==> src/rtl/bcp_pkg.sv <==
`default_nettype none
// ============================================================================
//  Module      : bcp_pkg
//  Description : Shared types for the Boolean-constraint-propagation engine.
//  Revision    : 1.0
// ============================================================================
package bcp_pkg;

  localparam int DEF_VAR_NUM = 4;
  localparam int DEF_IDX_W   = $clog2(DEF_VAR_NUM);

  // Literal layout for the default variable count, MSB first: {en, pol, idx}
  typedef struct packed {
    logic                 en;
    logic                 pol;
    logic [DEF_IDX_W-1:0] idx;
  } lit_t;

  typedef enum logic [1:0] {L_TRUE, L_FALSE, L_FREE} lit_status_e;

  typedef enum logic [1:0] {S_IDLE, S_LOAD, S_EVAL, S_DONE} bcp_state_e;

  typedef enum logic [1:0] {C_SAT, C_UNIT, C_CONFLICT, C_OPEN} clause_res_e;

  function automatic lit_status_e lit_status(input logic pol, input logic val, input logic is_free);
    if (is_free) return L_FREE;
    return (val == pol) ? L_TRUE : L_FALSE;
  endfunction

endpackage
`default_nettype wire

==> src/rtl/bcp_clause_eval.sv <==
`default_nettype none
// ============================================================================
//  Module      : bcp_clause_eval
//  Description : Classifies one clause against the current partial assignment.
//  Revision    : 1.0
// ============================================================================
module bcp_clause_eval
  import bcp_pkg::*;
#(
  parameter int VAR_NUM     = 4,
  parameter int VAR_NUM_LOG = $clog2(VAR_NUM),
  parameter int LITS        = 3,
  parameter int LIT_W       = VAR_NUM_LOG + 2
) (
  input  logic [LITS*LIT_W-1:0] i_clause,
  input  logic [VAR_NUM-1:0]    i_asg,
  input  logic [VAR_NUM-1:0]    i_free,
  output clause_res_e           o_result,
  output logic [VAR_NUM_LOG-1:0] o_unit_idx,
  output logic                  o_unit_val
);

  logic [LITS-1:0]        w_en;
  logic [LITS-1:0]        w_pol;
  logic [VAR_NUM_LOG-1:0] w_idx  [LITS];
  lit_status_e            w_stat [LITS];
  logic                   w_any_true;
  logic [1:0]             w_n_free;

  for (genvar k = 0; k < LITS; k++) begin : g_slot
    assign w_en[k]   = i_clause[k*LIT_W + LIT_W - 1];
    assign w_pol[k]  = i_clause[k*LIT_W + LIT_W - 2];
    assign w_idx[k]  = i_clause[k*LIT_W +: VAR_NUM_LOG];
    assign w_stat[k] = lit_status(w_pol[k], i_asg[w_idx[k]], i_free[w_idx[k]]);
  end

  // Free count saturates at 2: only "none" vs "exactly one" matters.
  always_comb begin
    w_any_true = 1'b0;
    w_n_free   = 2'd0;
    o_unit_idx = '0;
    o_unit_val = 1'b0;
    for (int k = 0; k < LITS; k++) begin
      if (w_en[k]) begin
        if (w_stat[k] == L_TRUE) begin
          w_any_true = 1'b1;
        end else if (w_stat[k] == L_FREE) begin
          if (w_n_free != 2'd2) w_n_free = w_n_free + 2'd1;
          o_unit_idx = w_idx[k];
          o_unit_val = w_pol[k];
        end
      end
    end
    if (w_any_true)           o_result = C_SAT;
    else if (w_n_free == 2'd0) o_result = C_CONFLICT;
    else if (w_n_free == 2'd1) o_result = C_UNIT;
    else                      o_result = C_OPEN;
  end

endmodule
`default_nettype wire

==> src/rtl/bcp_engine.sv <==
`default_nettype none
// ============================================================================
//  Module      : bcp_engine
//  Description : Clause store plus multi-pass unit-propagation sequencer.
//  Revision    : 1.0
// ============================================================================
module bcp_engine
  import bcp_pkg::*;
#(
  parameter int VAR_NUM     = 4,
  parameter int VAR_NUM_LOG = $clog2(VAR_NUM),
  parameter int CLAUSE_NUM  = 12,
  parameter int LITS        = 3,
  parameter int LIT_W       = VAR_NUM_LOG + 2
) (
  input  logic                          clk,
  input  logic                          rst,
  input  logic                          init_request,
  input  logic                          init_valid,
  input  logic [LITS*LIT_W-1:0]         init_data,
  input  logic                          init_last,
  output logic                          init_ready,
  input  logic                          bcp_request,
  input  logic [VAR_NUM-1:0]            assignment_in,
  input  logic [VAR_NUM-1:0]            free_in,
  output logic                          busy,
  output logic                          bcp_done,
  output logic                          conflict,
  output logic [$clog2(CLAUSE_NUM)-1:0] conflict_idx,
  output logic [VAR_NUM-1:0]            assignment_out,
  output logic [VAR_NUM-1:0]            free_out,
  output logic [VAR_NUM_LOG:0]          imply_cnt
);

  localparam int CW    = LITS * LIT_W;
  localparam int PTR_W = $clog2(CLAUSE_NUM);
  localparam int CNT_W = $clog2(CLAUSE_NUM + 1);
  localparam int IMP_W = VAR_NUM_LOG + 1;

  bcp_state_e          state_q, state_d;
  logic [CNT_W-1:0]    clause_cnt_q, clause_cnt_d;
  logic [PTR_W-1:0]    ptr_q, ptr_d;
  logic                changed_q, changed_d;
  logic [VAR_NUM-1:0]  asg_q, asg_d, free_q, free_d;
  logic [IMP_W-1:0]    imply_cnt_q, imply_cnt_d;
  logic                conflict_q, conflict_d;
  logic [PTR_W-1:0]    conflict_idx_q, conflict_idx_d;
  logic                bcp_done_q, bcp_done_d;
  logic [CW-1:0]       mem_q [CLAUSE_NUM];

  clause_res_e            w_res;
  logic [VAR_NUM_LOG-1:0] w_unit_idx;
  logic                   w_unit_val;
  logic                   w_wr_en;
  logic                   w_last_clause;
  logic                   w_changed;

  bcp_clause_eval #(
    .VAR_NUM     (VAR_NUM),
    .VAR_NUM_LOG (VAR_NUM_LOG),
    .LITS        (LITS),
    .LIT_W       (LIT_W)
  ) u_eval (
    .i_clause   (mem_q[ptr_q]),
    .i_asg      (asg_q),
    .i_free     (free_q),
    .o_result   (w_res),
    .o_unit_idx (w_unit_idx),
    .o_unit_val (w_unit_val)
  );

  assign init_ready     = (state_q == S_LOAD) && (clause_cnt_q < CNT_W'(CLAUSE_NUM));
  assign busy           = (state_q == S_LOAD) || (state_q == S_EVAL);
  assign bcp_done       = bcp_done_q;
  assign conflict       = conflict_q;
  assign conflict_idx   = conflict_idx_q;
  assign assignment_out = asg_q;
  assign free_out       = free_q;
  assign imply_cnt      = imply_cnt_q;

  assign w_wr_en       = init_valid && init_ready;
  assign w_last_clause = (CNT_W'(ptr_q) + CNT_W'(1)) == clause_cnt_q;
  assign w_changed     = changed_q || (w_res == C_UNIT);

  always_comb begin
    state_d        = state_q;
    clause_cnt_d   = clause_cnt_q;
    ptr_d          = ptr_q;
    changed_d      = changed_q;
    asg_d          = asg_q;
    free_d         = free_q;
    imply_cnt_d    = imply_cnt_q;
    conflict_d     = conflict_q;
    conflict_idx_d = conflict_idx_q;
    bcp_done_d     = 1'b0;
    case (state_q)
      S_IDLE: begin
        if (init_request) begin
          state_d      = S_LOAD;
          clause_cnt_d = '0;
        end else if (bcp_request) begin
          asg_d          = assignment_in;
          free_d         = free_in;
          ptr_d          = '0;
          changed_d      = 1'b0;
          imply_cnt_d    = '0;
          conflict_d     = 1'b0;
          conflict_idx_d = '0;
          // An empty clause set has nothing to scan.
          state_d        = (clause_cnt_q == '0) ? S_DONE : S_EVAL;
        end
      end
      S_LOAD: begin
        if (w_wr_en) clause_cnt_d = clause_cnt_q + CNT_W'(1);
        if (init_valid && init_last) state_d = S_IDLE;
      end
      S_EVAL: begin
        if (w_res == C_CONFLICT) begin
          conflict_d     = 1'b1;
          conflict_idx_d = ptr_q;
          state_d        = S_DONE;
        end else begin
          if (w_res == C_UNIT) begin
            asg_d[w_unit_idx]  = w_unit_val;
            free_d[w_unit_idx] = 1'b0;
            imply_cnt_d        = imply_cnt_q + IMP_W'(1);
          end
          changed_d = w_changed;
          if (!w_last_clause) begin
            ptr_d = ptr_q + PTR_W'(1);
          end else if (w_changed) begin
            ptr_d     = '0;
            changed_d = 1'b0;
          end else begin
            state_d = S_DONE;
          end
        end
      end
      S_DONE: begin
        bcp_done_d = 1'b1;
        state_d    = S_IDLE;
      end
      default: state_d = S_IDLE;
    endcase
  end

  always_ff @(posedge clk or negedge rst) begin
    if (!rst) begin
      state_q        <= S_IDLE;
      clause_cnt_q   <= '0;
      ptr_q          <= '0;
      changed_q      <= 1'b0;
      asg_q          <= '0;
      free_q         <= '0;
      imply_cnt_q    <= '0;
      conflict_q     <= 1'b0;
      conflict_idx_q <= '0;
      bcp_done_q     <= 1'b0;
    end else begin
      state_q        <= state_d;
      clause_cnt_q   <= clause_cnt_d;
      ptr_q          <= ptr_d;
      changed_q      <= changed_d;
      asg_q          <= asg_d;
      free_q         <= free_d;
      imply_cnt_q    <= imply_cnt_d;
      conflict_q     <= conflict_d;
      conflict_idx_q <= conflict_idx_d;
      bcp_done_q     <= bcp_done_d;
    end
  end

  // Contents are only meaningful below clause_cnt_q, so no reset is needed.
  always_ff @(posedge clk) begin
    if (w_wr_en) mem_q[PTR_W'(clause_cnt_q)] <= init_data;
  end

endmodule
`default_nettype wire

==> config.mk <==
export PLATFORM = asap7
export DESIGN_NAME = bcp_engine
export DESIGN_NICKNAME = d
export VERILOG_FILES = /design/src/rtl/bcp_pkg.sv /design/src/rtl/bcp_clause_eval.sv /design/src/rtl/bcp_engine.sv
export SDC_FILE = /design/constraint.sdc
export NUM_CORES = 1
export LEC_CHECK = 0
export BUFFER_PORTS_ARGS = -buffer_cell BUFx3_ASAP7_75t_R
export CAP_MARGIN = 20
export CORE_UTILIZATION = 50
export CORNER = TC
export DETAILED_ROUTE_END_ITERATION = 8
export PLACE_DENSITY_LB_ADDON = 0.08
export SLEW_MARGIN = 20
export SYNTH_ARGS = -nofsm -noshare
export SYNTH_HDL_FRONTEND = slang
export SYNTH_SLANG_ARGS = --single-unit
export TNS_END_PERCENT = 10
==> constraint.sdc <==
# times in ps, capacitances in fF
create_clock -name clk -period 595 [get_ports clk]
set_clock_uncertainty 15 [all_clocks]
set_input_delay 59.5 -clock clk [delete_from_list [all_inputs] [get_ports clk]]
set_output_delay 59.5 -clock clk [all_outputs]
set_load 2 [all_outputs]
==> asap7_excerpts/config.mk <==
# Some lines of asap7/config.mk
# The design's config.mk overrides what is set with ?=.
export DONT_USE_CELLS          = *x1p*_ASAP7* *xp*_ASAP7*
export DONT_USE_CELLS          += SDF* ICG*
export MIN_ROUTING_LAYER       ?= M2
export MIN_CLK_ROUTING_LAYER   ?= M4
export MAX_ROUTING_LAYER       ?= M7
==> asap7_excerpts/tech.lef <==
# Some lines of asap7/lef/asap7_tech_1x_201209.lef
LAYER M1
  TYPE ROUTING ;
  DIRECTION VERTICAL ;
  PITCH 0.036 ;
  WIDTH 0.018 ;
END M1
LAYER M2
  TYPE ROUTING ;
  DIRECTION HORIZONTAL ;
  WIDTH 0.018 ;
  PITCH 0.045 0.036 ;
END M2
LAYER M3
  TYPE ROUTING ;
  DIRECTION VERTICAL ;
  PITCH 0.036 ;
  WIDTH 0.018 ;
END M3
LAYER M4
  TYPE ROUTING ;
  DIRECTION HORIZONTAL ;
  PITCH 0.048 ;
  WIDTH 0.024 ;
END M4
LAYER M5
  TYPE ROUTING ;
  DIRECTION VERTICAL ;
  PITCH 0.048 ;
  WIDTH 0.024 ;
END M5
LAYER M6
  TYPE ROUTING ;
  DIRECTION HORIZONTAL ;
  PITCH 0.064 ;
  WIDTH 0.032 ;
END M6
LAYER M7
  TYPE ROUTING ;
  DIRECTION VERTICAL ;
  PITCH 0.064 ;
  WIDTH 0.032 ;
  TYPE ROUTING ;
  DIRECTION VERTICAL ;
END M7
# Some lines of asap7/lef/asap7sc7p5t_28_R_1x_220121a.lef
SITE asap7sc7p5t
  CLASS CORE ;
  SIZE 0.054 BY 0.270 ;
END asap7sc7p5t
==> asap7_excerpts/setRC.tcl <==
# Some lines of asap7/setRC.tcl
# kohm/um and fF/um, for estimates until the routed wires are extracted.
set_layer_rc -layer M2 -resistance 4.62311E-02 -capacitance 1.84542E-01
set_layer_rc -layer M3 -resistance 3.63251E-02 -capacitance 1.53955E-01
set_layer_rc -layer M4 -resistance 2.03083E-02 -capacitance 1.89434E-01
set_layer_rc -layer M5 -resistance 1.93005E-02 -capacitance 1.71593E-01
set_layer_rc -layer M6 -resistance 1.18619E-02 -capacitance 1.76146E-01
set_layer_rc -layer M7 -resistance 1.25311E-02 -capacitance 1.47030E-01
set_wire_rc -signal -resistance 3.23151E-02 -capacitance 1.73323E-01
set_wire_rc -clock -resistance 5.13971E-02 -capacitance 1.44549E-01
==> asap7_excerpts/cells.lib <==
/* Excerpt of the cell library that the flow read, with its values unchanged. It holds, for a
   selection of cell families, the type with the most total area after synthesis of run 1. Some
   cells of the worst setup path after layout of run 1 are included. Some of that path's arcs have
   their delay table, in full. All files have the units and conditions of the first. Everything else
   is left out. */
/* asap7/lib/NLDM/asap7sc7p5t_AO_RVT_TT_nldm_211120.lib.gz */
library (asap7sc7p5t_AO_RVT_TT_nldm_211120) {
  delay_model : table_lookup;
  capacitive_load_unit (1,ff);
  leakage_power_unit : "1pW";
  time_unit : "1ps";
  voltage_unit : "1V";
  input_threshold_pct_fall : 50;
  input_threshold_pct_rise : 50;
  nom_temperature : 25;
  nom_voltage : 0.7;
  output_threshold_pct_fall : 50;
  output_threshold_pct_rise : 50;
  slew_lower_threshold_pct_fall : 10;
  slew_lower_threshold_pct_rise : 10;
  slew_upper_threshold_pct_fall : 90;
  slew_upper_threshold_pct_rise : 90;
  operating_conditions (PVT_0P7V_25C) {
    process : 1;
    temperature : 25;
    voltage : 0.7;
  }
  cell (AO21x1_ASAP7_75t_R) {
    area : 0.08748;
    leakage_power () {
      value : 121.333;
    }
    pin (Y) {
      direction : output;
      function : "(A1 * A2) + (B)";
    }
    pin (A1) {
      direction : input;
      capacitance : 0.556025;
    }
    pin (A2) {
      direction : input;
      capacitance : 0.57002;
    }
    pin (B) {
      direction : input;
      capacitance : 0.570737;
    }
  }
}
/* asap7/lib/NLDM/asap7sc7p5t_INVBUF_RVT_TT_nldm_220122.lib.gz */
library (asap7sc7p5t_INVBUF_RVT_TT_nldm_211120) {
  lu_table_template (delay_template_7x7_x1) {
    variable_1 : input_net_transition;
    variable_2 : total_output_net_capacitance;
  }
  cell (BUFx6f_ASAP7_75t_R) {
    area : 0.1458;
    pin (Y) {
      direction : output;
      function : "A";
      timing () {
        related_pin : "A";
        timing_sense : positive_unate;
        timing_type : combinational;
        cell_fall (delay_template_7x7_x1) {
          index_1 ("5, 10, 20, 40, 80, 160, 320");
          index_2 ("2.88, 5.76, 11.52, 23.04, 46.08, 92.16, 184.32");
          values ( \
            "15.8558, 18.1043, 21.8641, 28.5753, 41.4033, 66.7055, 117.228", \
            "17.6858, 19.9362, 23.7036, 30.4251, 43.2495, 68.5685, 119.083", \
            "21.2604, 23.4789, 27.2467, 33.9522, 46.7578, 72.028, 122.543", \
            "27.2737, 29.6023, 33.501, 40.2615, 53.0502, 78.4474, 128.971", \
            "35.5785, 38.1133, 42.1747, 49.1103, 61.9839, 87.2891, 137.748", \
            "46.8189, 49.6562, 54.0969, 61.3466, 74.2953, 99.6163, 150.213", \
            "62.2754, 65.5446, 70.569, 78.3292, 91.6669, 116.761, 167" \
          );
        }
      }
    }
    pin (A) {
      direction : input;
      capacitance : 1.20287;
    }
  }
}
/* asap7/lib/NLDM/asap7sc7p5t_SEQ_RVT_TT_nldm_220123.lib */
library (asap7sc7p5t_SEQ_RVT_TT_nldm_220123) {
  cell (DFFHQNx1_ASAP7_75t_R) {
    area : 0.2916;
    leakage_power () {
      value : 229.737;
    }
    pin (QN) {
      direction : output;
      function : "IQN";
    }
    pin (CLK) {
      direction : input;
      capacitance : 0.474736;
    }
    pin (D) {
      direction : input;
      capacitance : 0.558822;
    }
    ff (IQN,IQNN) {
      clocked_on : "CLK";
      next_state : "!D";
    }
  }
}
/* asap7/lib/NLDM/asap7sc7p5t_SIMPLE_RVT_TT_nldm_211120.lib.gz */
library (asap7sc7p5t_SIMPLE_RVT_TT_nldm_211120) {
  lu_table_template (delay_template_7x7_x1) {
    variable_1 : input_net_transition;
    variable_2 : total_output_net_capacitance;
  }
  cell (NOR2x1_ASAP7_75t_R) {
    area : 0.08748;
    leakage_power () {
      value : 82.0628;
    }
    pin (Y) {
      direction : output;
      function : "(!A * !B)";
    }
    pin (A) {
      direction : input;
      capacitance : 1.00136;
    }
    pin (B) {
      direction : input;
      capacitance : 1.01718;
    }
  }
  cell (OR2x2_ASAP7_75t_R) {
    area : 0.08748;
    pin (Y) {
      direction : output;
      function : "(A) + (B)";
      timing () {
        related_pin : "B";
        timing_sense : positive_unate;
        timing_type : combinational;
        cell_fall (delay_template_7x7_x1) {
          index_1 ("5, 10, 20, 40, 80, 160, 320");
          index_2 ("1.44, 2.88, 5.76, 11.52, 23.04, 46.08, 92.16");
          values ( \
            "22.7402, 26.1801, 31.8515, 41.8772, 60.9155, 98.477, 173.418", \
            "24.0987, 27.5225, 33.2169, 43.2571, 62.3079, 99.8879, 174.817", \
            "27.3217, 30.7461, 36.4453, 46.491, 65.5452, 103.114, 178.033", \
            "33.2661, 36.7419, 42.4701, 52.54, 71.5134, 109.112, 184.046", \
            "41.655, 45.286, 51.1951, 61.4608, 80.6826, 118.15, 193.069", \
            "53.1033, 57.0376, 63.2255, 73.6393, 92.5639, 130.781, 205.428", \
            "68.0405, 72.4828, 79.3239, 90.0236, 109.318, 146.76, 221.716" \
          );
        }
      }
    }
    pin (A) {
      direction : input;
      capacitance : 0.506717;
    }
    pin (B) {
      direction : input;
      capacitance : 0.520764;
    }
  }
}
## Use of the excerpt's cells after synthesis of run 1

Cells by type:

| cell | count | area of all instances (sq um) |
|---|---|---|
| DFFHQNx1 | 144 | 41.990 |
| AO21x1 | 188 | 16.446 |
| NOR2x1 | 159 | 13.909 |
| OR2x2 | 25 | 2.187 |
| BUFx6f | 6 | 0.875 |
| types not in the excerpt (43) | 562 | 62.402 |
| all cells | 1,084 | 137.810 |

## Slew, load and delay along the final worst setup path of run 1

Loads are pin plus wire capacitance. Wire resistance can move a delay away from a plain table lookup.

- Kind: register to register
- Clock arrival at the launching flip-flop: 86.8 ps

Arc by arc:

| cell | timing arc | transitions | input wire delay (ps) | input transition (ps) | load (fF) | arc delay (ps) | arrival at the output (ps) |
|---|---|---|---|---|---|---|---|
| DFFASRHQNx1 | CLK -> QN | rise -> fall | 0.0 | 19.4 | 4.20 | 78.2 | 165.0 |
| BUFx24 | A -> Y | fall -> fall | 0.2 | 48.5 | 93.26 | 43.1 | 208.3 |
| AND2x2 | B -> Y | fall -> fall | 46.4 | 149.3 | 0.91 | 49.6 | 304.3 |
| AO211x2 | C -> Y | fall -> fall | 0.1 | 13.4 | 0.44 | 22.5 | 326.9 |
| OA211x2 | B -> Y | fall -> fall | 0.0 | 8.6 | 2.34 | 38.8 | 365.7 |
| AO31x2 | B -> Y | fall -> fall | 0.2 | 20.3 | 4.06 | 29.5 | 395.4 |
| AOI221x1 | C -> Y | fall -> rise | 0.6 | 21.1 | 2.92 | 30.0 | 426.0 |
| OAI21x1 | A2 -> Y | rise -> fall | 0.1 | 47.8 | 4.86 | 29.3 | 455.4 |
| OR3x1 | B -> Y | fall -> fall | 0.5 | 40.6 | 1.30 | 38.4 | 494.3 |
| AND2x2 | B -> Y | fall -> fall | 0.1 | 16.4 | 0.54 | 21.1 | 515.5 |
| AO221x2 | B2 -> Y | fall -> fall | 0.0 | 9.4 | 2.19 | 37.2 | 552.8 |
| BUFx6f | A -> Y | fall -> fall | 0.3 | 18.0 | 7.35 | 23.6 | 576.7 |
| OR2x2 | B -> Y | fall -> fall | 0.5 | 13.7 | 3.33 | 29.5 | 606.7 |
| OAI22x1 | B1 -> Y | fall -> rise | 0.3 | 19.5 | 0.61 | 15.5 | 622.5 |

- Data arrival time: 622.5 ps
- Required time: 645.2 ps
- Setup slack: 22.7 ps

==> results.txt, run 1 <==
Run status: finished clean
Top cells by area, synth: DFFHQNx1_ASAP7_75t_R 30%, AO21x1_ASAP7_75t_R 12%, NOR2x1_ASAP7_75t_R 10%
Crit path max-delay cell type: DFFASRHQNx1_ASAP7_75t_R
Detailed-route wire length: 3.046 mm
Final GP Congestion: 0.5966
Worst slack on hold paths: 3.896 ps
Worst-Skew Late Latency: 88 ps
CP Max Fanout: 102
Clock Root Buffer: BUFx4_ASAP7_75t_R
Initial DRC count: 141
Mean instance size in the synthesized netlist: 0.1271 um2
Cell-by-cell trace of the critical path: BUFx24, AND2x2, AO211x2, OA211x2, AO31x2, AOI221x1, OAI21x1, OR3x1, AND2x2, AO221x2, BUFx6f, OR2x2, OAI22x1
Relative slew slack: 51.54%
Detail Route Antenna Nets: 0
Fraction of layout instances using a drive strength above 1: 25.28%
Highest clock rate: 1.747 GHz
Worst setup SP type: register
Ys Warns: 1
Endpoint type of the worst setup path: register
Maximum number of pins on one net before global-route repair: 103
Cell mode on critical path: AND2x2_ASAP7_75t_R
Vias in the first global route: 8573
Final Util: 55.02%
Worst Reg-to-Reg Cells: 13
Cell area after synthesis: 137.8 um2
Power Density: 12680 nW/um2
Max Cap Violations: 0
Diode insertion count for antenna repair: 0
Worst Path Arrival: 623 ps
Detailed-placement wirelength estimate: 2.037 mm
Total GRT Usage: 10.81%
# clock sinks: 172
Count of endpoints failing setup in the final report: 0
Number of I/O port buffers: 44
DRC: 0
Drt wl/cell: 2.378 um
Total clock buffers created by CTS: 17
Yosys top cell by area: DFFHQNx1_ASAP7_75t_R
First-pass iteration count of the detailed router: 4
Critical path buffers and inverters: 2
Total vias in the final route: 9628
Worst Setup Slack, final: 22.70 ps
Maximum buffer depth of the clock tree: 2
Count of final max-slew check failures: 0
Time the worst path needs with I/O delays and setup: 572.3 ps
Minimum setup slack after placement: 21.70 ps
Die Footprint: 346.0 um2
M3 Wirelength: 1.481 mm
Leakage Power: 127.8 nW
Worst setup path category: reg2reg
RSZ-0062 raised after global routing: false
Number of nets in the final layout: 1173
Die extent in x: 18.60 um
Worst supply voltage drop on vdd: 7965 uV
Family with the most delay on the worst path: compound AO/OA/AOI/OAI gates
Effective utilization at floorplan: 50.64%
Synthesis-stage register bit count: 172
Top-area cell type share of the netlist area: 30.47%
Clock-pin slew on the worst setup and hold paths: 20 ps
CP Data Required Time: 645 ps
Overflow left after global routing: 0
CP Depth: 13
TritonCTS clock tree: built
Slowest cell delay on critical path: 78 ps
Primary FF master, synth: DFFHQNx1_ASAP7_75t_R
Io pins: 45
Hold Violations, Final: 0
Synthesized instance count: 1084
Height of the chip: 18.60 um
Final worst-path cycle share: 96.18%
Transition time of the tightest slew-check pin: 155.1 ps
Layout area overhead: 8.655%
Number of levels in the clock H-tree: 4
Type of the tightest min-delay check: in2async
Setup TNS Final: 0 ps
Wire length the detailed router placed on M2: 1.293 mm
M4 routed wirelength: 229 um
Synth async-reset ratio: 16.28%
Sequential fraction of the synthesis area: 38.17%
Via density per instance: 7.516
First-pass GRT wire length: 4.663 mm
Std cell rows: 61
Placeable Area: 272.2 um2
Distinct cell type count after synthesis: 48
## layout make-up
class | instances | area (um2)
multi-input cells | 753 | 74.46
well taps | 122 | 3.558
clock buffers | 22 | 4.724
repair buffers | 99 | 8.646
inverters | 76 | 3.426
flip-flops and latches | 172 | 52.60
clock inverters | 9 | 1.094
fillers | 1484 | 122.4
tie cells | 28 | 1.225
## logic make-up after synthesis
| group | count (synthesis) | synth area share (%) |
|---|---|---|
| flip-flops | 172 | 38.17 |
| other | 1 | 0.03174 |
| buffers and inverters | 158 | 7.808 |
| AO/OA/AOI/OAI | 355 | 27.42 |
| XOR/XNOR | 7 | 0.8252 |
| AND/OR/NAND/NOR | 391 | 25.74 |
## per-layer routing
layer	share of wire, %	GRT usage (%)
M2	42	26.37
M6	0	0
M4	7.5	2.503
M5	1.4	1.921
M3	49	21.94
M7	0	0
## report_power, final
group	internal [mW]	leakage [nW]	total [mW]	switching (mW)
Combinational	0.464	83.3	0.909	0.444
Sequential	0.558	36.3	0.675	0.117
Clock	0.175	8.22	0.315	0.140
Total	1.20	128	1.90	0.701
## path summary, 6_finish.rpt
check / slack (ps) / to / start
max in group asynchronous: 525 / ptr_q[2]$_DFFE_PN0P_ / rst
min in group clk: 6 / mem_q[1][7]$_DFFE_PP_ / init_data[7]
min reg2reg: 43 / conflict$_DFFE_PN0P_ / conflict$_DFFE_PN0P_
max: 23 / imply_cnt[1]$_DFFE_PN0P_ / ptr_q[0]$_DFFE_PN0P_
max reg2reg: 23 / imply_cnt[1]$_DFFE_PN0P_ / ptr_q[0]$_DFFE_PN0P_
min: 4 / conflict_idx[1]$_DFFE_PN0P_ / rst
## flip-flops by register name (all words and copies together), names as in the netlist, 2 cells and up
| name | cells |
|---|---|
| conflict_idx | 4 |
| free_out | 4 |
| mem_q | 144 |
| state_q | 2 |
| clause_cnt_q | 4 |
| ptr_q | 4 |
| imply_cnt | 3 |
| assignment_out | 4 |
## metrics by stage
step | power [mW] | instances | area [um2]
finish | 1.899 | 1281 | 149.7
global route | 1.963 | 1281 | 149.7
CTS | 1.896 | 1278 | 149.4
detailed placement | 1.581 | 1215 | 141.2
global placement | 1.579 | 1215 | 141.2
floorplan | 1.488 | 1111 | 139.0
## cell usage after synthesis, drive strengths merged, types with 6 or more instances
cell       number
INV            76
DFFHQN        144
BUF            82
AND3           22
OR4             8
OA211          50
OR3            35
AND2           21
AOI21          23
AO33            8
AO21          190
AND4           13
NOR2          160
OA31            7
OR2            25
OA21           27
NOR3            6
DFFASRHQN      28
NAND2          95
OAI21          26
## worst min-delay path, stage by stage
cell and delay (ps):
BUFx2_ASAP7_75t_R 13, BUFx3_ASAP7_75t_R 14, BUFx2_ASAP7_75t_R 58
## repair_timing
action                                  CTS  global route
setup buffers                             0             2
endpoints found under the hold margin   181             1
resized for setup                         0             1
endpoints found under the setup margin    0             4
hold buffers                             32             1
## layout by cell type (no fill, tap or decap), types with 20 or more instances in the layout
cell	count
BUFx2_ASAP7_75t_R	34
NOR2x1_ASAP7_75t_R	158
AO21x1_ASAP7_75t_R	188
OAI21x1_ASAP7_75t_R	26
OR2x2_ASAP7_75t_R	25
INVx1_ASAP7_75t_R	73
DFFASRHQNx1_ASAP7_75t_R	28
OA211x2_ASAP7_75t_R	50
AND3x1_ASAP7_75t_R	22
OA21x2_ASAP7_75t_R	27
BUFx3_ASAP7_75t_R	63
TIEHIx1_ASAP7_75t_R	28
DFFHQNx1_ASAP7_75t_R	144
AND2x2_ASAP7_75t_R	20
NAND2x1_ASAP7_75t_R	95
OR3x1_ASAP7_75t_R	35
AOI21x1_ASAP7_75t_R	23
Note: power is estimated with default switching activity, not from simulation.
==> run 2, diff against run 1 <==
CORE_UTILIZATION = 60   (was 50)
==> results.txt, run 2 (same netlist as run 1, synthesis figures left out) <==
Run status: finished clean (unchanged)
Height of the chip: 17.16 um (was 18.60 um)
Fraction of layout instances using a drive strength above 1: 25.06% (was 25.28%)
Detail Route Antenna Nets: 0 (unchanged)
Worst setup SP type: register (unchanged)
Time the worst path needs with I/O delays and setup: 572.2 ps (was 572.3 ps)
Power Density: 12620 nW/um2 (was 12680 nW/um2)
Worst Path Arrival: 619 ps (was 623 ps)
Diode insertion count for antenna repair: 0 (unchanged)
Cell-by-cell trace of the critical path: BUFx6f, OA211x2, OR3x1, OA31x2, AND5x1, AO21x2, OR3x1, AND2x2, AO221x2, OR2x2, OAI22x1 (was BUFx24, AND2x2, AO211x2, OA211x2, AO31x2, AOI221x1, OAI21x1, OR3x1, AND2x2, AO221x2, BUFx6f, OR2x2, OAI22x1)
Max Cap Violations: 0 (unchanged)
Std cell rows: 55 (was 61)
Global routing M4 resource utilization: 2.164% (was 2.503%)
Final worst-path cycle share: 96.18% (about the same)
Total vias in the final route: 9804 (was 9628)
Number of standard cells in the final layout excluding fillers: 1267 (was 1281)
Number of levels in the clock H-tree: 4 (unchanged)
Routing usage on M3: 24.37% (was 21.94%)
Slowest cell delay on critical path: 79 ps (was 78 ps)
TritonCTS clock tree: built (unchanged)
Most common cell after layout, fill and taps aside: AO21x1_ASAP7_75t_R (unchanged)
Layout area overhead: 8.401% (was 8.655%)
CP Max Fanout: 61 (was 102)
Clock Root Buffer: BUFx4_ASAP7_75t_R (unchanged)
Clock-pin slew on the worst setup and hold paths: 19 ps (was 20 ps)
Worst setup path category: reg2reg (unchanged)
Effective utilization at floorplan: 61.38% (was 50.64%)
Worst Reg-to-Reg Cells: 11 (was 13)
Total clock buffers created by CTS: 17 (unchanged)
Hold Path Depth: 3
Largest reg by FF count: mem_q (unchanged)
Overflow left after global routing: 0 (unchanged)
First-pass GRT wire length: 4.489 mm (was 4.663 mm)
Placeable Area: 224.5 um2 (was 272.2 um2)
Number of nets in the final layout: 1170 (was 1173)
DRC: 0 (unchanged)
Initial DRC count: 324 (was 141)
Relative slew slack: 49.91% (was 51.54%)
Count of endpoints failing setup in the final report: 0 (unchanged)
Type of the tightest min-delay check: in2reg (was in2async)
Largest register FFs: 144 (unchanged)
Cell mode on critical path: OR3x1_ASAP7_75t_R (was AND2x2_ASAP7_75t_R)
Highest clock rate: 1.748 GHz (was 1.747 GHz)
Via density per instance: 7.738 (was 7.516)
Transition time of the tightest slew-check pin: 160.3 ps (was 155.1 ps)
M2 Track Usage GR: 29.34% (was 26.37%)
Drt wl/cell: 2.329 um (was 2.378 um)
Die Footprint: 294.3 um2 (was 346.0 um2)
Most frequent cells in the layout: 188 x AO21x1_ASAP7_75t_R, 159 x NOR2x1_ASAP7_75t_R, 144 x DFFHQNx1_ASAP7_75t_R, 95 x NAND2x1_ASAP7_75t_R, 73 x INVx1_ASAP7_75t_R (was 188 x AO21x1_ASAP7_75t_R, 158 x NOR2x1_ASAP7_75t_R, 144 x DFFHQNx1_ASAP7_75t_R, 95 x NAND2x1_ASAP7_75t_R, 73 x INVx1_ASAP7_75t_R)
Crit path max-delay cell type: DFFASRHQNx1_ASAP7_75t_R (unchanged)
Number of I/O port buffers: 44 (unchanged)
Maximum number of pins on one net before global-route repair: 62 (was 103)
Total GRT Usage: 11.92% (was 10.81%)
Worst supply voltage drop on vdd: 3878 uV (was 7965 uV)
Dpl cells: 1203 (was 1215)
Final GP Congestion: 0.5927 (was 0.5966)
Io pins: 45 (unchanged)
# clock sinks: 172 (unchanged)
First-pass iteration count of the detailed router: 4 (unchanged)
Global-route layer with the greatest usage: M2 (unchanged)
Die extent in x: 17.16 um (was 18.60 um)
CP Data Required Time: 642 ps (was 645 ps)
Detailed-placement wirelength estimate: 1.981 mm (was 2.037 mm)
Maximum buffer depth of the clock tree: 2 (unchanged)
Endpoint type of the worst setup path: register (unchanged)
Count of final max-slew check failures: 0 (unchanged)
Vias in the first global route: 8420 (was 8573)
Worst-Skew Late Latency: 87 ps (was 88 ps)
Number of instances resized during post-cts repair: 0 (unchanged)
Overall power of the completed layout: 1.886 mW (was 1.899 mW)
Setup TNS Final: 0 ps (unchanged)
Detailed-route wire length: 2.951 mm (was 3.046 mm)
Leakage Power: 126.2 nW (was 127.8 nW)
Hold Violations, Final: 0 (unchanged)
RSZ-0062 raised after global routing: false (unchanged)
==> run 2: cell types whose count changed in the layout (fill, tap and decap cells not counted), sizes merged <==
cell,before,now
CKINVDC,1,6
BUF,121,115
INV,84,83
==> run 2: cell type report <==
type                       count  area, um2
inverter                      76      3.426
sequential                   172      52.60
clock buffer                  19      3.689
multi-input combinational    753      74.40
tap                          110      3.208
tie                           28      1.225
fill                        1244      75.15
clock inverter                13      2.726
timing repair buffer          96      8.106
==> run 2: power by group <==
group	internal (mW)	leakage, nW	total [mW]	switching [mW]
Sequential	0.558	36.3	0.675	0.118
Clock	0.146	7.78	0.304	0.158
Combinational	0.458	82.1	0.907	0.448
Total	1.16	126	1.89	0.724
==> run 2: per-stage QoR <==
step	hold WS (ps)	cell area, um2	setup WS, ps	utilization (%)
after floorplan	23.34	139.0	94.96	-
after global placement	43.40	140.6	51.82	62.64
after detailed placement	45.54	140.6	45.59	62.64
after CTS	0.02952	149.3	46.24	66.50
after global routing	0.1528	149.4	21.84	66.53
final	3.872	149.4	22.76	66.53
==> run 2: critical path: cells and delay by family (launching register included) <==
kind            cells  cell delay (ps)
compound gates      5              212
simple gates        5              158
flops               1               79
buf+inv             1               41
==> run 2: per-layer routing <==
layer  routed length [um]  up-vias
M7                      0        -
M6                      0        0
M5                     37        0
M4                    283       40
M3                   1455      592
M2                   1175     5387
M1                      -     3785
==> run 2: final timing paths <==
kind / startpoint / to / slack (ps)
setup / recovery: ptr_q[0]$_DFFE_PN0P_ / imply_cnt[1]$_DFFE_PN0P_ / 23
hold / removal: init_valid / clause_cnt_q[0]$_DFFE_PN0P_ / 4
setup reg to reg: ptr_q[0]$_DFFE_PN0P_ / imply_cnt[1]$_DFFE_PN0P_ / 23
hold reg to reg: conflict$_DFFE_PN0P_ / conflict$_DFFE_PN0P_ / 44
max in group asynchronous: rst / assignment_out[2]$_DFFE_PN0P_ / 525
min in group asynchronous: rst / conflict_idx[3]$_DFFE_PN0P_ / 6
==> run 2: what timing repair did <==
item                      CTS  global route
hold buffers               31             1
hold endpoints to repair  180             1
setup buffers               0             0
==> run 3, diff against run 2 <==
ABC_AREA = 1   (was unset)
CORE_UTILIZATION = 50   (was 60)
SETUP_SLACK_MARGIN = 5.0   (was unset)
==> results.txt, run 3 <==
Run status: finished clean (unchanged)
Number of instances resized during post-cts repair: 0 (unchanged)
Initial DRC count: 115 (was 324)
Synthesized-area fraction occupied by adder cells: 0% (unchanged)
Most frequent cells after synthesis: 222 x NAND2x1_ASAP7_75t_R, 144 x DFFHQNx1_ASAP7_75t_R, 127 x OA21x2_ASAP7_75t_R (was 188 x AO21x1_ASAP7_75t_R, 159 x NOR2x1_ASAP7_75t_R, 144 x DFFHQNx1_ASAP7_75t_R)
RSZ-0062 raised after global routing: false (unchanged)
Detailed-placement wirelength estimate: 2.175 mm (was 1.981 mm)
Endpoint type of the worst setup path: register (unchanged)
Multi-input logic area: 81.05 um2 (was 74.40 um2)
Fraction of synthesized cell area in xor and xnor cells: 0.7699% (was 0.8252%)
Type of the tightest min-delay check: in2reg (unchanged)
First-pass iteration count of the detailed router: 4 (unchanged)
Filler cells: 1582 (was 1244)
CP Max Fanout: 30 (was 61)
Cell area after synthesis: 145.8 um2 (was 137.8 um2)
Synthesized-area fraction occupied by ao, oa, aoi and oai cells: 28.56% (was 27.42%)
Worst Setup Slack, final: 42.21 ps (was 22.76 ps)
Placeable Area: 284.7 um2 (was 224.5 um2)
Vias in the first global route: 8907 (was 8420)
Die Footprint: 363.9 um2 (was 294.3 um2)
Time the worst path needs with I/O delays and setup: 552.8 ps (was 572.2 ps)
Number of nets in the final layout: 1301 (was 1170)
Count of final max-slew check failures: 0 (unchanged)
Largest register FFs: 144 (unchanged)
Largest family of logic cells by synthesized area: compound AO/OA/AOI/OAI gates (unchanged)
Clock-pin slew on the worst setup and hold paths: 18 ps (was 19 ps)
Number of I/O port buffers: 44 (unchanged)
Ys Warns: 1 (unchanged)
Maximum number of pins on one net before global-route repair: 33 (was 62)
Clock Root Buffer: BUFx4_ASAP7_75t_R (unchanged)
# clock sinks: 172 (unchanged)
Total clock buffers created by CTS: 17 (unchanged)
Worst Path Arrival: 615 ps (was 619 ps)
Drt wl/cell: 2.234 um (was 2.329 um)
Wire length the detailed router placed on M2: 1.333 mm (was 1.175 mm)
Distinct cell type count after synthesis: 38 (was 48)
Worst setup SP type: register (unchanged)
Yosys top cell by area: DFFHQNx1_ASAP7_75t_R (unchanged)
Transition time of the tightest slew-check pin: 241.9 ps (was 160.3 ps)
Relative slew slack: 24.40% (was 49.91%)
Highest clock rate: 1.809 GHz (was 1.748 GHz)
Primary FF master, synth: DFFHQNx1_ASAP7_75t_R (unchanged)
Synthesized instance count: 1184 (was 1084)
Worst-Skew Late Latency: 86 ps (was 87 ps)
Most common cell after layout, fill and taps aside: NAND2x1_ASAP7_75t_R (was AO21x1_ASAP7_75t_R)
Number of levels in the clock H-tree: 4 (unchanged)
Maximum buffer depth of the clock tree: 2 (unchanged)
Largest reg by FF count: mem_q (unchanged)
Effective utilization at floorplan: 51.21% (was 61.38%)
Layout area overhead: 9.899% (was 8.401%)
Launch instance of the worst min-delay path: init_data[0] (was init_valid)
Mean instance size in the synthesized netlist: 0.1232 um2 (was 0.1271 um2)
TritonCTS clock tree: built (unchanged)
M4 routed wirelength: 249 um (was 283 um)
Die extent in x: 19.08 um (was 17.16 um)
Critical Path Start: ptr_q[0]$_DFFE_PN0P_ (unchanged)
M3 Wirelength: 1.530 mm (was 1.455 mm)
Setup TNS Final: 0 ps (unchanged)
R2r startpoint: ptr_q[0]$_DFFE_PN0P_ (unchanged)
Via density per instance: 7.183 (was 7.738)
Final worst-path cycle share: 92.91% (was 96.18%)
Leakage Power: 146.6 nW (was 126.2 nW)
Top-area cell type share of the netlist area: 28.80% (was 30.47%)
Sequential fraction of the synthesis area: 36.08% (was 38.17%)
Dpl cells: 1345 (was 1203)
Total GRT Usage: 10.73% (was 11.92%)
First-pass GRT wire length: 4.856 mm (was 4.489 mm)
Detail Route Antenna Nets: 0 (unchanged)
Count of endpoints failing setup in the final report: 0 (unchanged)
Overflow left after global routing: 0 (unchanged)
DRC: 0 (unchanged)
Worst supply voltage drop on vdd: 4272 uV (was 3878 uV)
Synth async-reset ratio: 16.28% (unchanged)
Simple-gate share of the synthesized area: 26.26% (was 25.74%)
Area taken by flip-flops and latches: 52.60 um2 (unchanged)
Most common cell in the netlist: NAND2x1_ASAP7_75t_R (was AO21x1_ASAP7_75t_R)
Top cells by area, synth: DFFHQNx1_ASAP7_75t_R 29%, NAND2x1_ASAP7_75t_R 13%, OA21x2_ASAP7_75t_R 8.9% (was DFFHQNx1_ASAP7_75t_R 30%, AO21x1_ASAP7_75t_R 12%, NOR2x1_ASAP7_75t_R 10%)
Hold Violations, Final: 0 (unchanged)
Number of standard cells in the final layout excluding fillers: 1412 (was 1267)
Total vias in the final route: 10140 (was 9804)
Worst setup path category: reg2reg (unchanged)
Height of the chip: 19.08 um (was 17.16 um)
Power Density: 12710 nW/um2 (was 12620 nW/um2)
Diode insertion count for antenna repair: 0 (unchanged)
Minimum setup slack after placement: 10.67 ps (was 45.59 ps)
Fraction of layout instances using a drive strength above 1: 25.00% (was 25.06%)
Most frequent cells in the layout: 222 x NAND2x1_ASAP7_75t_R, 144 x DFFHQNx1_ASAP7_75t_R, 127 x OA21x2_ASAP7_75t_R, 123 x INVx1_ASAP7_75t_R, 107 x NOR2x1_ASAP7_75t_R (was 188 x AO21x1_ASAP7_75t_R, 159 x NOR2x1_ASAP7_75t_R, 144 x DFFHQNx1_ASAP7_75t_R, 95 x NAND2x1_ASAP7_75t_R, 73 x INVx1_ASAP7_75t_R)
Std cell rows: 62 (was 55)
CP Data Required Time: 658 ps (was 642 ps)
Detailed-route wire length: 3.154 mm (was 2.951 mm)
Io pins: 45 (unchanged)
Max Cap Violations: 0 (unchanged)
Synthesis-stage register bit count: 172 (unchanged)
Final GP Congestion: 0.5666 (was 0.5927)
-- run 3: cell types whose count changed in the layout (fill, tap and decap cells not counted), moves of 52 or more --
cell,before,now
NOR2x1_ASAP7_75t_R,159,107
OAI21x1_ASAP7_75t_R,26,96
AO21x1_ASAP7_75t_R,188,79
NAND2x1_ASAP7_75t_R,95,222
AOI21x1_ASAP7_75t_R,23,76
OA21x2_ASAP7_75t_R,27,127
-- run 3: per-layer routing --
metal	GRT usage, %	up-vias	part of all wire [%]
M5	1.950	0	1.3
M3	21.51	459	49
M4	2.006	47	7.9
M6	0	0	0
M7	0	-	0
M1	-	3976	-
M2	26.63	5661	42
-- run 3: logic make-up after synthesis --
kind of cell	count (synthesis)
other cells	1
simple gates	419
buf+inv	197
compound gates	388
xor+xnor	7
flops	172
-- run 3: metrics by stage --
step	hold WS [ps]	power (mW)	instance area, um2	utilization [%]
after floorplan	23.34	1.597	147.0	-
after global placement	49.67	1.731	151.3	53.12
after detailed placement	49.62	1.739	151.8	53.32
after CTS	2.403	2.036	159.4	55.98
after global routing	1.343	2.115	160.2	56.28
final	6.547	2.037	160.2	56.28
-- run 3: what timing repair did --
item | 4_1_cts | 5_1_grt
setup buffers | 0 | 5
hold buffers | 28 | 0
setup endpoints to repair | 0 | 12
hold endpoints to repair | 151 | 0
-- run 3: power by group --
part	leakage (nW)	internal [mW]	switching (mW)
Sequential	35.5	0.450	0.0604
Combinational	103	0.455	0.773
Clock	7.62	0.160	0.139
-- run 3: layout make-up --
class / count / area share [%]
tap: 124 / 2.256
inverter: 128 / 3.612
timing repair buffer: 114 / 6.514
clock inverter: 9 / 0.7006
tie: 28 / 0.7643
multi-input combinational: 814 / 50.58
sequential: 172 / 32.83
clock buffer: 23 / 2.748
-- run 3: worst paths after layout --
| check | endpoint | slack (ps) | cells after the start |
|---|---|---|---|
| worst max-delay path | free_out[1]$_DFFE_PN0P_ | 42 | 19 |
| worst min-delay path | mem_q[8][0]$_DFFE_PP_ | 7 | 3 |
| worst max register to register | free_out[1]$_DFFE_PN0P_ | 42 | 19 |
| worst min register to register | mem_q[3][2]$_DFFE_PP_ | 50 | 2 |
| max in group asynchronous | ptr_q[1]$_DFFE_PN0P_ | 520 | 3 |
| min in group asynchronous | bcp_done$_DFF_PN0_ | 7 | 3 |
-- run 3: worst max-delay path, cell delays in order, from the launching register on --
cell,delay [ps]
DFFASRHQNx1_ASAP7_75t_R,61
BUFx6f_ASAP7_75t_R,26
INVx8_ASAP7_75t_R,19
BUFx6f_ASAP7_75t_R,41
NOR2x1_ASAP7_75t_R,20
OAI21x1_ASAP7_75t_R,19
INVx1_ASAP7_75t_R,13
OAI21x1_ASAP7_75t_R,15
OAI21x1_ASAP7_75t_R,33
AOI21x1_ASAP7_75t_R,23
NAND2x1_ASAP7_75t_R,18
NAND3x1_ASAP7_75t_R,44
INVx2_ASAP7_75t_R,33
NAND2x2_ASAP7_75t_R,24
NAND2x2_ASAP7_75t_R,12
NOR2x1_ASAP7_75t_R,13
OAI21x1_ASAP7_75t_R,10
BUFx3_ASAP7_75t_R,45
NAND2x1_ASAP7_75t_R,26
OAI21x1_ASAP7_75t_R,14
